==> src/rtl/gf1024_mul.sv <==
// gf1024_mul -- GF(2^W) multiplier, polynomial basis (default GF(2^10),
// x^10 + x^3 + 1). This is the shared product primitive of the RS decoder
// datapath.
//
// Ports:
//   clk_i   in   1  clock, rising edge
//   rst_ni  in   1  synchronous active-low reset (registered path only)
//   a, b    in   W  operands, bit i = coefficient of x^i
//   p       out  W  combinational product a*b mod POLY (zero latency)
//   vld_i   in   1  qualifies a/b for the registered path
//   p_q     out  W  registered product, one cycle after vld_i
//   vld_o   out  1  p_q valid flag
module gf1024_mul #(
  parameter int         W    = 10,
  parameter logic [W:0] POLY = 11'h409
) (
  input  logic         clk_i,
  input  logic         rst_ni,
  input  logic [W-1:0] a,
  input  logic [W-1:0] b,
  output logic [W-1:0] p,
  input  logic         vld_i,
  output logic [W-1:0] p_q,
  output logic         vld_o
);

  localparam int PW = 2 * W - 1;

  // Carry-less product: XOR of shifted copies of x, each gated by a bit of y.
  function automatic logic [PW-1:0] clmul(input logic [W-1:0] x,
                                          input logic [W-1:0] y);
    logic [PW-1:0] acc;
    acc = '0;
    for (int i = 0; i < W; i++) begin
      acc = acc ^ (({{(W-1){1'b0}}, x} & {PW{y[i]}}) << i);
    end
    return acc;
  endfunction

  // Reduce modulo POLY, cancelling the highest bit first so each step only
  // touches bits below the one it clears.
  function automatic logic [W-1:0] reduce(input logic [PW-1:0] v);
    logic [PW-1:0] r;
    r = v;
    for (int k = PW - 1; k >= W; k--) begin
      r = r ^ (({{(W-2){1'b0}}, POLY} & {PW{r[k]}}) << (k - W));
    end
    return r[W-1:0];
  endfunction

  // Stage 0: combinational product
  logic [W-1:0] prod_p0;

  always_comb begin
    prod_p0 = reduce(clmul(a, b));
  end

  assign p = prod_p0;

  // Stage 1: registered product; holds when no valid operand arrives
  logic [W-1:0] prod_p1;
  logic         vld_p1;

  always_ff @(posedge clk_i) begin
    if (!rst_ni) begin
      vld_p1  <= 1'b0;
      prod_p1 <= '0;
    end else begin
      vld_p1 <= vld_i;
      if (vld_i) begin
        prod_p1 <= prod_p0;
      end
    end
  end

  assign p_q   = prod_p1;
  assign vld_o = vld_p1;

endmodule

==> config.mk <==
export PLATFORM = ihp-sg13g2
export DESIGN_NAME = gf1024_mul
export DESIGN_NICKNAME = d
export VERILOG_FILES = /design/src/rtl/gf1024_mul.sv
export SDC_FILE = /design/constraint.sdc
export NUM_CORES = 1
export LEC_CHECK = 0
export BUFFER_PORTS_ARGS = -buffer_cell sg13g2_buf_4
export CAP_MARGIN = 20
export CORE_MARGIN = 20
export CORE_UTILIZATION = 25
export CTS_BUF_LIST = sg13g2_buf_2
export DETAILED_ROUTE_END_ITERATION = 12
export GPL_ROUTABILITY_DRIVEN = 0
export SLEW_MARGIN = 30
export SYNTH_ARGS = -nofsm -noshare
export SYNTH_HDL_FRONTEND = slang
export SYNTH_SLANG_ARGS = --single-unit
==> constraint.sdc <==
create_clock -name clk_i -period 1.2 [get_ports clk_i]
set_input_delay 0 -clock clk_i [delete_from_list [all_inputs] [get_ports clk_i]]
set_output_delay 0 -clock clk_i [all_outputs]
set_load 0.01 [all_outputs]
After elaboration in Yosys (flattened, before gate mapping)
Index checks and enable logic that the tools add are counted.

Memories kept: 0. Register bits: 11. Bits in latches: 0. Logic and storage cells: 30. Input port bits: 23. ROM bits: 0. RAM bits: 0. Output and inout port bits: 21.

Add/sub/neg operators: 0. Eq/ne operators: 0. Shift operators: 0. Bitwise gates (word level): 28. Div/mod/pow operators: 0. Multiplexer cells: 0. $lt $le $gt $ge: 0. Multipliers: 0. Reductions and logical operators: 0.

Operator list (count): 19-bit bitwise XOR (9); 10-bit by 19-bit bitwise AND with 19-bit output (1); 10-bit by 18-bit bitwise AND with 18-bit output (1); 18-bit by 12-bit bitwise XOR with 18-bit output (1); 10-bit by 17-bit bitwise AND with 17-bit output (1); 17-bit by 11-bit bitwise XOR with 17-bit output (1); 10-bit by 16-bit bitwise AND with 16-bit output (1); 16-bit by 10-bit bitwise XOR with 16-bit output (1); 10-bit by 15-bit bitwise AND with 15-bit output (1); 15-bit by 9-bit bitwise XOR with 15-bit output (1); 10-bit by 14-bit bitwise AND with 14-bit output (1); 14-bit by 8-bit bitwise XOR with 14-bit output (1); 10-bit by 13-bit bitwise AND with 13-bit output (1); 13-bit by 7-bit bitwise XOR with 13-bit output (1); 10-bit by 12-bit bitwise AND with 12-bit output (1); 12-bit by 6-bit bitwise XOR with 12-bit output (1); 10-bit by 11-bit bitwise AND with 11-bit output (1); 11-bit by 5-bit bitwise XOR with 11-bit output (1); 10-bit bitwise AND (1); 10-bit by 4-bit bitwise XOR with 10-bit output (1).

Logic depth before layout (Yosys ltp)
Depth in word-level cells: 19. Gate-level depth with buffers: 9. Gate-level depth less buffers: 8.

Worst setup path before layout
OpenSTA, ideal clock, no wires.

Path type: in2reg. From: input a[2]. To: register prod_p1[0] (netlist: p_q[0]). Data arrival time: 912 ps. Path slack: 162 ps. Buffers on the path: 1. Required time: 1074 ps. Setup time: 126 ps. Cell stages on the path: 9. Cells stage by stage: buf_8 > xor2_1 > nand2_1 > xor2_1 > xnor2_1 > xnor2_1 > xor2_1 > nand2_1 > a21oi_1.

Longest elaborated chain between the ends: 12.

Ends and longest elaborated chain: start, declared (RTL line 19) `input logic [W-1:0] a,`; 10-bit by 11-bit bitwise AND with 11-bit output (RTL line 35) `acc = acc ^ (({{(W-1){1'b0}}, x} & {PW{y[i]}}) << i);`; 19-bit bitwise XOR (2 in series) (RTL line 35); 18-bit by 12-bit bitwise XOR with 18-bit output (RTL line 46) `r = r ^ (({{(W-2){1'b0}}, POLY} & {PW{r[k]}}) << (k - W));`; 17-bit by 11-bit bitwise XOR with 17-bit output (RTL line 46); 16-bit by 10-bit bitwise XOR with 16-bit output (RTL line 46); 15-bit by 9-bit bitwise XOR with 15-bit output (RTL line 46); 14-bit by 8-bit bitwise XOR with 14-bit output (RTL line 46); 13-bit by 7-bit bitwise XOR with 13-bit output (RTL line 46); 12-bit by 6-bit bitwise XOR with 12-bit output (RTL line 46); 11-bit by 5-bit bitwise XOR with 11-bit output (RTL line 46); 10-bit by 4-bit bitwise XOR with 10-bit output (RTL line 46); via p[0] (RTL line 21) `output logic [W-1:0] p,`; end signal, assigned (RTL line 71) `prod_p1 <= prod_p0;`; end, declared (RTL line 61) `logic [W-1:0] prod_p1;`.

The timed path passes the listed nets, and every way through them passes these cells. A chain may end at the register's enable or synchronous reset.

Worst setup path in the final report
From: input a[9]. To: output p[3].

Longest elaborated chain between the ends: 19. Elaborated cells on any way between the ends: 21. Those cells by class: 21 x bitwise.

Ends and longest elaborated chain (RTL line): 10-bit by 18-bit bitwise AND with 18-bit output (35); 19-bit bitwise XOR (7 in series) (35); 19-bit bitwise XOR (*) (2 in series) (35); 18-bit by 12-bit bitwise XOR with 18-bit output (*) (46); 17-bit by 11-bit bitwise XOR with 17-bit output (*) (46); 16-bit by 10-bit bitwise XOR with 16-bit output (*) (46); 15-bit by 9-bit bitwise XOR with 15-bit output (*) (46); 14-bit by 8-bit bitwise XOR with 14-bit output (*) (46); 13-bit by 7-bit bitwise XOR with 13-bit output (*) (46); 12-bit by 6-bit bitwise XOR with 12-bit output (*) (46); 11-bit by 5-bit bitwise XOR with 11-bit output (*) (46); 10-bit by 4-bit bitwise XOR with 10-bit output (*) (46); end, declared (21).

Every way passes the cells marked *; elsewhere a longest branch is shown, timed or not.

==> metrics.md <==
| Metric | Value |
|---|---|
| Initial antenna violation count | `0` |
| Die area | `approximately 25000 sq um` |
| Post-DRT Antenna Nets | `0` |
| Max-fanout violation count | `0` |
| Register area share after synthesis | `approximately 16%` |
| Initial Utilization | `26.0%` |
| Hold Path Stages | `3` |
| Reg2reg start | `p_q[6]$_SDFFE_PN0P_` |
| PortBufs | `43` |
| H-Tree Depth | `1` |
| Clock insertion delay at the later pin of the skew report | `about 160 ps` |
| Synthesized area | `3470 sq um` |
| Worst path bufs/invs | `3` |
| Worst-path clk slew | `approximately 70 ps` |
| DR vias | `~1700` |
| Post-synthesis cell type count | `15` |
| Max-slew violation count | `0` |
| Hold Path Origin | `vld_i` |
| Antenna diodes | `0` |
| Final Hold Viols | `0` |
| CTS Buf Count | `3` |
| Drt first-iter violations | `68` |
| Finished Layout Cells | `339` |
| Min cycle time layout | `1100 ps` |
| Req. time, crit path | `1200 ps` |
| DRC viols | `0` |
| Final net count | `363` |
| Crit path cell chain | `buf_4, xor2_1, nand2_1, xor2_1, xnor2_1, xnor2_1, xnor2_1, buf_1, buf_4` |
| Worst hold path class | `input pin to flop` |
| Clk Tree Root Cell | `buf_2` |
| Fmax | `909 MHz` |
| Vias in the first global route | `1787` |
| Chip height | `158 microns` |
| RSZ-0062 raised after global routing | `no` |
| Synth Warn # | `1` |
| Crit path launch type | `input pin` |
| Peak VDD IR | `between 8000 and 9000 uV` |
| Sw Share | `34.5%` |
| Routed WL | `7510 microns` |
| Pwr/cell area | `536 nW/um^2` |
| Hold Crit Endpoint | `p_q[8]$_SDFFE_PN0P_` |
| Clock power share | `about 6.1%` |
| Boundary Pins | `44` |
| Placed inst area | `3970 sq um` |
| GR Overflow Total | `0` |
| Final setup viols | `0` |
| Delay-heaviest family, CP | `XOR/XNOR gates` |
| Cells after Synth | `265` |
| Max-cap violations | `0` |
| Clk buf depth | `2` |
| Global-route wire length before repair | `11400 microns` |
| Proportion of layout cells with a drive suffix above 1 | `between 15 and 20%` |
| Fill cells | `923` |
| Clock Skews | `0 ps` |
| TritonCTS clock tree | `built` |
| Routed wire length per instance | `22.2 microns` |
| Seq pwr share | `29.4%` |
| Reg2reg end | `p_q[6]$_SDFFE_PN0P_` |
| Die width | `158 microns` |
| Setup TNS | `0 ps` |
| Well Taps | `0` |
| Commonest non-fill, non-tap cells in the layout | `nand2_1, xnor2_1, buf_4` |
| Vias per inst | `approximately 5.0` |
| Number of gates resized after cts | `0` |
| Cell-internal power | `roughly 1.4 mW` |
| Yosys reg bits | `11` |
| R2R setup slack | `670 ps` |
| FP Rows | `30` |
| Avg Cell Area, Syn | `~13 sq um` |
| Placed cell count | `333` |
| Worst-margin pin slew | `183 ps` |
| DRT Pass-1 Iters | `4` |
| CP max stage cell | `xnor2_1` |
| Max incr delay on CP | `roughly 180 ps` |
| Status | `completed` |
| Net Switching | `between 0.7 and 0.8 mW` |
| Worst EP arrival | `1100 ps` |
| FF/Latch Area | `~540 sq um` |
| Fin area | `4020 sq um` |
| Comb pwr share | `64.5%` |
| Critical path class | `input pin to primary output` |
| Total power | `2.16 mW` |
| Commonest non-fill, non-tap cell in the layout | `nand2_1` |
| CP Capture Type | `primary output` |
| Cell repeated most along the worst path | `xnor2_1` |
| Lkg Pwr | `around 600 nW` |
| Core Footprint | `13300 sq um` |
| Gr usage total | `4.05%` |
| Worst r2r path cells | `3` |
| CTS Sinks | `11` |
| Largest net degree at the start of global routing | `9` |
| Relative slew slack | `92.7%` |
| Area grow syn2layout | `15.8%` |
| Dpl hpwl | `6410 microns` |
| Fin crit share | `91.7%` |
| Worst-path maximum fanout | `6` |
| Area of the multi-input gates | `2440 sq um` |
power groups by stage:
stage,combinational [mW],clock (mW),sequential [mW]
detailed placement,1.41,0,0.644
global placement,1.40,0,0.643
global route,1.53,0.147,0.640
finish,1.39,0.132,0.633
floorplan,0.732,0,0.653
CTS,1.42,0.135,0.635
cells by family (layout without fill, tap and decap cells):
kind of cell | Yosys count | in the layout | share of synthesized area, %
compound gates | 10 | 10 | 2.61
simple gates | 121 | 121 | 26.4
flops | 11 | 11 | 15.5
buf+inv | 23 | 87 | 13.9
xor+xnor | 99 | 99 | 41.4
other cells | 1 | 11 | 0.209
metrics by stage:
step | worst slack (ps) | util (%) | hold slack, ps
final | 99.8 | 30.2 | 20.7
after global routing | 15.9 | 30.2 | 26.1
after detailed placement | -12.8 | 29.7 | 161
after floorplan | 162 | - | 91.3
after global placement | -5.07 | 29.7 | 162
after CTS | 55.4 | 30.1 | 19.3
sequential cells by signal (all words and copies together) (netlist names):
name / cells
p_q: 10
vld_o: 1
synth_stat cells:
cell type	number	area, sq um
buf_2	1	9.07
buf_8	18	425
dfrbpq_1	11	539
xor2_1	17	247
nand2_1	99	719
nand2b_1	4	36.3
and2_1	1	9.07
nor2b_1	6	54.4
nand2_2	5	54.4
inv_1	1	5.44
buf_4	3	43.5
a21oi_1	10	90.7
tiehi	1	7.26
nor2_1	6	43.5
xnor2_1	82	1190
worst max-delay path by stage:
| stage | start | to | slack [ps] | cells past startpoint |
|---|---|---|---|---|
| 2_1_floorplan | a[2] | p_q[0]$_SDFFE_PN0P_ | 160 | 9 |
| 3_3_place_gp | a[9] | p_q[0]$_SDFFE_PN0P_ | -5 | 9 |
| 3_5_place_dp | a[9] | p_q[0]$_SDFFE_PN0P_ | -10 | 9 |
| 4_1_cts | a[9] | p[0] | 60 | 9 |
| 5_1_grt | a[8] | p[4] | 20 | 9 |
| 6_report | a[9] | p[3] | 100 | 9 |
area by class of cell:
class,instances,share of cell area [%]
clock buffers,3,0.677
multi-input cells,230,60.8
clock inverters,1,0.135
flip-flops and latches,11,13.4
inverters,1,0.135
tie cells,11,1.98
repair buffers,82,22.9
worst register-to-register path, delay by kind of cell (launching register included):
kind	cells	stage delay [ps]
AOI/OAI and AO/OA	1	40
DFF	1	210
and+or+nand+nor	2	170
per-layer routing:
layer / wire, microns / up-vias / global-route usage, %
Metal3: 3850 / 11 / 7.34
Metal5: 0 / - / 0
Metal1: - / 934 / -
Metal4: 73 / 0 / 0
Metal2: 3590 / 762 / 9.03
repair_timing:
item / CTS / global route
setup buffers: 0 / 1
hold buffers: 1 / 0
hold endpoints to repair: 1 / 0
setup endpoints to repair: 0 / 2
Power figures use the tool's default switching activity.
